--- config.mk ---
export PLATFORM = ihp-sg13g2
export DESIGN_NAME = iter_mult_responder_flat
export DESIGN_NICKNAME = d
export VERILOG_FILES = /design/src/rtl/iter_mult_responder_if.sv /design/src/rtl/iter_mult_responder.sv /design/src/flat_wrapper.sv
export SDC_FILE = /design/constraint.sdc
export NUM_CORES = 1
export LEC_CHECK = 0
export ABC_CLOCK_PERIOD_IN_PS = 2500
export BUFFER_PORTS_ARGS = -buffer_cell sg13g2_buf_2
export CAP_MARGIN = 10
export CELL_PAD_IN_SITES_DETAIL_PLACEMENT = 0
export CELL_PAD_IN_SITES_GLOBAL_PLACEMENT = 1
export CORE_AREA = 18 18 259 262
export CTS_CLUSTER_DIAMETER = 40
export DETAILED_ROUTE_END_ITERATION = 8
export DIE_AREA = 0 0 277 280
export GPL_TIMING_DRIVEN = 0
export PLACE_DENSITY_LB_ADDON = 0.1
export SYNTH_ARGS = -nofsm -noshare
export SYNTH_HDL_FRONTEND = slang
export SYNTH_SLANG_ARGS = --single-unit
--- constraint.sdc ---
create_clock -name i_clk -period 2.5 [get_ports i_clk]
set_input_delay 0.5 -clock i_clk [delete_from_list [all_inputs] [get_ports i_clk]]
set_output_delay 0.5 -clock i_clk [all_outputs]
set_load 0.005 [all_outputs]
--- src/rtl/iter_mult_responder_if.sv ---
// Valid/ready stream bundle shared by the multiplier request and response sides.
// The sink modport drives only rdy; the source drives everything else.
interface if_axi_stream #(
  parameter int DAT_BITS = 8,
  parameter int CTL_BITS = 8,
  parameter int MOD_BITS = 8
);
  logic                val;
  logic                rdy;
  logic                sop;
  logic                eop;
  logic                err;
  logic [DAT_BITS-1:0] dat;
  logic [CTL_BITS-1:0] ctl;
  logic [MOD_BITS-1:0] mod;

  modport source (output val, sop, eop, err, dat, ctl, mod, input rdy);
  modport sink   (input val, sop, eop, err, dat, ctl, mod, output rdy);
endinterface

--- src/rtl/iter_mult_responder.sv ---
// Digit-serial unsigned multiplier: one MUL_BITS digit of b per cycle, accumulated into a
// 2*DAT_BITS sum and returned as a single-beat response with ctl echoed.
module iter_mult_responder #(
  parameter int DAT_BITS = 381,
  parameter int MUL_BITS = 64,
  parameter int CTL_BITS = 8
) (
  input logic          i_clk,
  input logic          i_rst,
  if_axi_stream.sink   i_mul_if,
  if_axi_stream.source o_mul_if
);
  localparam int NUM_DIG  = (DAT_BITS + MUL_BITS - 1) / MUL_BITS;
  localparam int PAD_BITS = NUM_DIG * MUL_BITS;
  localparam int ACC_BITS = 2 * DAT_BITS;
  localparam int PP_BITS  = DAT_BITS + MUL_BITS;
  localparam int CNT_BITS = (NUM_DIG > 1) ? $clog2(NUM_DIG) : 1;
  localparam logic [CNT_BITS-1:0] LAST_DIG = CNT_BITS'(NUM_DIG - 1);

  typedef enum logic [1:0] {StIdle, StMul, StOut} state_e;

  state_e              r_state;
  logic [DAT_BITS-1:0] r_a;
  logic [PAD_BITS-1:0] r_b;
  logic [CTL_BITS-1:0] r_ctl;
  logic [ACC_BITS-1:0] r_acc;
  logic [CNT_BITS-1:0] r_cnt;
  logic [ACC_BITS-1:0] r_out_dat;
  logic [CTL_BITS-1:0] r_out_ctl;
  logic                r_out_val;
  logic                r_out_sop;

  logic [MUL_BITS-1:0] w_dig;
  logic [PP_BITS-1:0]  w_pp;
  logic [ACC_BITS-1:0] w_pp_sh;
  logic [ACC_BITS-1:0] w_sum;
  logic                w_unused_sink;

  assign w_dig   = r_b[r_cnt * MUL_BITS +: MUL_BITS];
  assign w_pp    = PP_BITS'(r_a) * PP_BITS'(w_dig);
  // PP_BITS <= ACC_BITS because MUL_BITS <= DAT_BITS; shifted-out bits are always zero.
  assign w_pp_sh = ACC_BITS'(w_pp) << (r_cnt * MUL_BITS);
  assign w_sum   = r_acc + w_pp_sh;

  assign w_unused_sink = ^{i_mul_if.sop, i_mul_if.eop, i_mul_if.err, i_mul_if.mod};

  assign i_mul_if.rdy = (r_state == StIdle) && !i_rst;

  assign o_mul_if.val = r_out_val;
  assign o_mul_if.sop = r_out_sop;
  assign o_mul_if.eop = r_out_sop;
  assign o_mul_if.err = 1'b0;
  assign o_mul_if.mod = '0;
  assign o_mul_if.dat = r_out_dat;
  assign o_mul_if.ctl = r_out_ctl;

  always_ff @(posedge i_clk or posedge i_rst) begin
    if (i_rst) begin
      r_state   <= StIdle;
      r_a       <= '0;
      r_b       <= '0;
      r_ctl     <= '0;
      r_acc     <= '0;
      r_cnt     <= '0;
      r_out_dat <= '0;
      r_out_ctl <= '0;
      r_out_val <= 1'b0;
      r_out_sop <= 1'b0;
    end else begin
      unique case (r_state)
        StIdle: begin
          if (i_mul_if.val) begin
            r_a     <= i_mul_if.dat[0 +: DAT_BITS];
            r_b     <= PAD_BITS'(i_mul_if.dat[DAT_BITS +: DAT_BITS]);
            r_ctl   <= i_mul_if.ctl;
            r_acc   <= '0;
            r_cnt   <= '0;
            r_state <= StMul;
          end
        end
        StMul: begin
          r_acc <= w_sum;
          r_cnt <= r_cnt + 1'b1;
          if (r_cnt == LAST_DIG) begin
            r_out_dat <= w_sum;
            r_out_ctl <= r_ctl;
            r_out_val <= 1'b1;
            r_out_sop <= 1'b1;
            r_state   <= StOut;
          end
        end
        StOut: begin
          if (o_mul_if.rdy) begin
            r_out_val <= 1'b0;
            r_out_sop <= 1'b0;
            r_state   <= StIdle;
          end
        end
        default: r_state <= StIdle;
      endcase
    end
  end
endmodule

--- src/flat_wrapper.sv ---
// flat-port wrapper written by rule: the top's interface ports become plain ports
module iter_mult_responder_flat 
#(
  parameter int DAT_BITS = 381,
  parameter int MUL_BITS = 64,
  parameter int CTL_BITS = 8
)
  (i_clk, i_rst, i_mul_if_val, i_mul_if_sop, i_mul_if_eop, i_mul_if_err, i_mul_if_dat, i_mul_if_ctl, i_mul_if_mod, i_mul_if_rdy, o_mul_if_val, o_mul_if_sop, o_mul_if_eop, o_mul_if_err, o_mul_if_dat, o_mul_if_ctl, o_mul_if_mod, o_mul_if_rdy);
  if_axi_stream #(.DAT_BITS(DAT_BITS), .CTL_BITS(CTL_BITS)) i_mul_if_i ();
  if_axi_stream #(.DAT_BITS(DAT_BITS), .CTL_BITS(CTL_BITS)) o_mul_if_i ();
  input logic i_clk;
  input logic i_rst;
  input wire logic [$bits(i_mul_if_i.val)-1:0] i_mul_if_val;
  input wire logic [$bits(i_mul_if_i.sop)-1:0] i_mul_if_sop;
  input wire logic [$bits(i_mul_if_i.eop)-1:0] i_mul_if_eop;
  input wire logic [$bits(i_mul_if_i.err)-1:0] i_mul_if_err;
  input wire logic [$bits(i_mul_if_i.dat)-1:0] i_mul_if_dat;
  input wire logic [$bits(i_mul_if_i.ctl)-1:0] i_mul_if_ctl;
  input wire logic [$bits(i_mul_if_i.mod)-1:0] i_mul_if_mod;
  output wire logic [$bits(i_mul_if_i.rdy)-1:0] i_mul_if_rdy;
  output wire logic [$bits(o_mul_if_i.val)-1:0] o_mul_if_val;
  output wire logic [$bits(o_mul_if_i.sop)-1:0] o_mul_if_sop;
  output wire logic [$bits(o_mul_if_i.eop)-1:0] o_mul_if_eop;
  output wire logic [$bits(o_mul_if_i.err)-1:0] o_mul_if_err;
  output wire logic [$bits(o_mul_if_i.dat)-1:0] o_mul_if_dat;
  output wire logic [$bits(o_mul_if_i.ctl)-1:0] o_mul_if_ctl;
  output wire logic [$bits(o_mul_if_i.mod)-1:0] o_mul_if_mod;
  input wire logic [$bits(o_mul_if_i.rdy)-1:0] o_mul_if_rdy;
  assign i_mul_if_i.val = i_mul_if_val;
  assign i_mul_if_i.sop = i_mul_if_sop;
  assign i_mul_if_i.eop = i_mul_if_eop;
  assign i_mul_if_i.err = i_mul_if_err;
  assign i_mul_if_i.dat = i_mul_if_dat;
  assign i_mul_if_i.ctl = i_mul_if_ctl;
  assign i_mul_if_i.mod = i_mul_if_mod;
  assign i_mul_if_rdy = i_mul_if_i.rdy;
  assign o_mul_if_val = o_mul_if_i.val;
  assign o_mul_if_sop = o_mul_if_i.sop;
  assign o_mul_if_eop = o_mul_if_i.eop;
  assign o_mul_if_err = o_mul_if_i.err;
  assign o_mul_if_dat = o_mul_if_i.dat;
  assign o_mul_if_ctl = o_mul_if_i.ctl;
  assign o_mul_if_mod = o_mul_if_i.mod;
  assign o_mul_if_i.rdy = o_mul_if_rdy;
  iter_mult_responder #(.DAT_BITS(DAT_BITS), .MUL_BITS(MUL_BITS), .CTL_BITS(CTL_BITS)) u_core (.i_clk(i_clk), .i_rst(i_rst), .i_mul_if(i_mul_if_i), .o_mul_if(o_mul_if_i));
endmodule
==> impl_metrics.env <==
export IMPL_status="completed"
export IMPL_drive_above_1_share_pct=4.18
export IMPL_critPathMaxFanout=8
export IMPL_drt_vias_per_instance=2.61
export IMPL_area_growth_pct=70.4
export IMPL_worst_pin_slew_ps=259
export IMPL_port_buffers=23
export IMPL_cellLeakagePower_nw=3140
export IMPL_clock_skew_ps=1.04
export IMPL_antenna_found_initial=0
export IMPL_metal3_length_um=12100
export IMPL_placed_cell_area_um2=7630
export IMPL_post_cts_resized=0
export IMPL_drv_fanout=0
export IMPL_postSynthAreaPerCell_um2=9.87
export IMPL_ys_types=18
export IMPL_cp_start_kind="flip-flop"
export IMPL_ctsRootBufferMaster="buf_8"
export IMPL_first_iter_violations=53
export IMPL_hpwl_um=19500
export IMPL_dieArea_um2=77600
export IMPL_die_h_um=280
export IMPL_postRouteAntennaNets=0
export IMPL_clk_pin_slew_ps=30
export IMPL_synth_top_cell_area_share_pct=62.5
export IMPL_syn_cell_area_um2=4550
export IMPL_synth_seq_cells=22
export IMPL_start_util_pct=7.82
export IMPL_first_pass_iters=4
export IMPL_cp_data_arrival_time_ps=1290
export IMPL_clock_latency_ps=140
export IMPL_critPathRequiredTime_ps=2530
export IMPL_die_w_um=277
export IMPL_wl_metal4_um=12
export IMPL_cts_setup_buffers=0
export IMPL_wl_metal2_um=8410
export IMPL_fin_area_um2=7750
export IMPL_post_place_ws_ps=1200
export IMPL_tns_ps=0
export IMPL_post_route_period_util_pct=50.3
export IMPL_fin_nets=1290
export IMPL_vdd_drop_max_mv=1.54
export IMPL_syn_instance_count=461
export IMPL_clkSinkCount=22
export IMPL_max_freq_mhz=795
export IMPL_fillers=4478
export IMPL_top_layer_used="Metal4"
export IMPL_drcViolationCount=0
export IMPL_wl_per_cell_um=23.2
export IMPL_slew_viol_final=0
export IMPL_gp_congestion=0.605
export IMPL_yosysWarnings=1
export IMPL_vias=2311
export IMPL_period_minus_slack_ps=1260
export IMPL_synth_top_area_cell="buf_1"
export IMPL_num_tap_cells=0
export IMPL_slowest_delay_ps=220
export IMPL_hp_class="flip-flop to flip-flop"
export IMPL_wirelength_um=20600
export IMPL_cts_tree="done"
export IMPL_yosysMostFrequentCell="buf_1"
export IMPL_synth_main_ff_cell="dfrbpq_1"
export IMPL_core_area_um2=58200
export IMPL_grt_overflow=0
export IMPL_max_cap_violations=0
export IMPL_fin_util_pct=13.3
export IMPL_cts_buffers=5
export IMPL_relSlewSlack_pct=89.7
export IMPL_synth_commonest_cells="buf_1, dfrbpq_1, mux2_1, o21ai_1, nor3_1"
export IMPL_ys_seq_area_share_pct=23.7
export IMPL_rsz0062_at_grt="no"
export IMPL_cp_slowest_cell="buf_1"
export IMPL_globalRouteTotalUtil_pct=3.30
export IMPL_htree_num_levels=2
export IMPL_num_rows=64
export IMPL_endpoint_kind="flip-flop"
export IMPL_hold_violations=0
export IMPL_setup_ws_ps=1240
export IMPL_grt_pass1_wl_um=26100
export IMPL_antenna_cells=0
export IMPL_power_density_nw_per_um2=207
export IMPL_path_cells="buf_8 > buf_1 > nor4_2 > buf_8 > buf_1 > mux2_1"
export IMPL_critical_path_class="flip-flop to flip-flop"
export IMPL_holdBufCountCts=0
export IMPL_max_clock_path_buffers=2
export IMPL_grt_pass1_vias=2681
export IMPL_setup_viol=0
export IMPL_yosys_top_cells_area="buf_1, dfrbpq_1, mux2_1, o21ai_1, buf_8"
export IMPL_io_pins=806
export IMPL_grt_start_max_net_pins=9
## per-layer routing
layer / vias up / GRT usage [%]
Metal1: 1504 / -
Metal2: 805 / 5.99
Metal3: 2 / 7.04
Metal4: 0 / 0
Metal5: - / 0
## layout by cell type, fill, tap and decap left out
cell type  count
or2_2          3
o21ai_1        6
buf_1        398
inv_1          5
inv_4          1
nand3_1        2
buf_8          7
nand2b_1       1
nor4_2         1
buf_2         24
nor3_1         4
dfrbpq_1      22
tielo        390
a21o_1         1
nand2_2        1
mux2_1        18
nand2_1        1
nor2_1         1
## worst paths after layout
check	startpoint	endpoint	cells after the start	slack [ps]
max	u_core.r_state[1]	u_core.o_mul_if.ctl[1]	6	1240
min	u_core.r_ctl[7]	u_core.o_mul_if.ctl[7]	1	310
max reg2reg	u_core.r_state[1]	u_core.o_mul_if.ctl[1]	6	1240
min reg2reg	u_core.r_ctl[7]	u_core.o_mul_if.ctl[7]	1	310
max in group asynchronous	i_rst	u_core.o_mul_if.ctl[0]	4	1420
min in group asynchronous	i_rst	u_core.r_ctl[3]	3	760
## power by group
part | internal [W] | switching (W)
registers | 0.000712 | 0.0000702
clock network | 0.000150 | 0.0000970
logic | 0.000300 | 0.000270
## final cells by class
class	instances	area [um2]	share of cell area [%]
plain buffers	395	2900	37.4
clock buffers	5	118	1.52
clock inverters	2	10.9	0.140
inverters	4	27.2	0.351
multi-input cells	39	537	6.93
flip-flops and latches	22	1080	13.9
tie cells	390	2830	36.5
repair buffers	29	252	3.25
## critical path, delay by kind of cell, from the launching register on
| kind | cells | cell delay [ps] |
|---|---|---|
| AND/OR/NAND/NOR | 1 | 180 |
| buffers and inverters | 4 | 560 |
| flip-flops | 1 | 190 |
| multiplexers | 1 | 210 |
## metrics by stage
| step | hold slack, ps | cells | total power [W] |
|---|---|---|---|
| floorplan | 297 | 850 | 0.00116 |
| global placement | 306 | 873 | 0.00131 |
| detailed placement | 306 | 879 | 0.00130 |
| CTS | 312 | 886 | 0.00156 |
| global route | 326 | 886 | 0.00173 |
| finish | 312 | 886 | 0.00160 |
## cells by family after synthesis
logic type	count (synthesis)	share of synthesized area, %
buf+inv	399	64.4
flops	22	23.7
mux	18	7.18
simple gates	14	3.15
compound gates	7	1.48
other cells	1	0.159
## registers in the layout (all words and copies together) (netlist names)
register / count
u_core.o_mul_if.ctl: 8
u_core.o_mul_if.eop: 1
u_core.r_cnt: 3
u_core.r_ctl: 8
u_core.r_state: 2
Note: power is estimated with default switching activity, not from simulation.
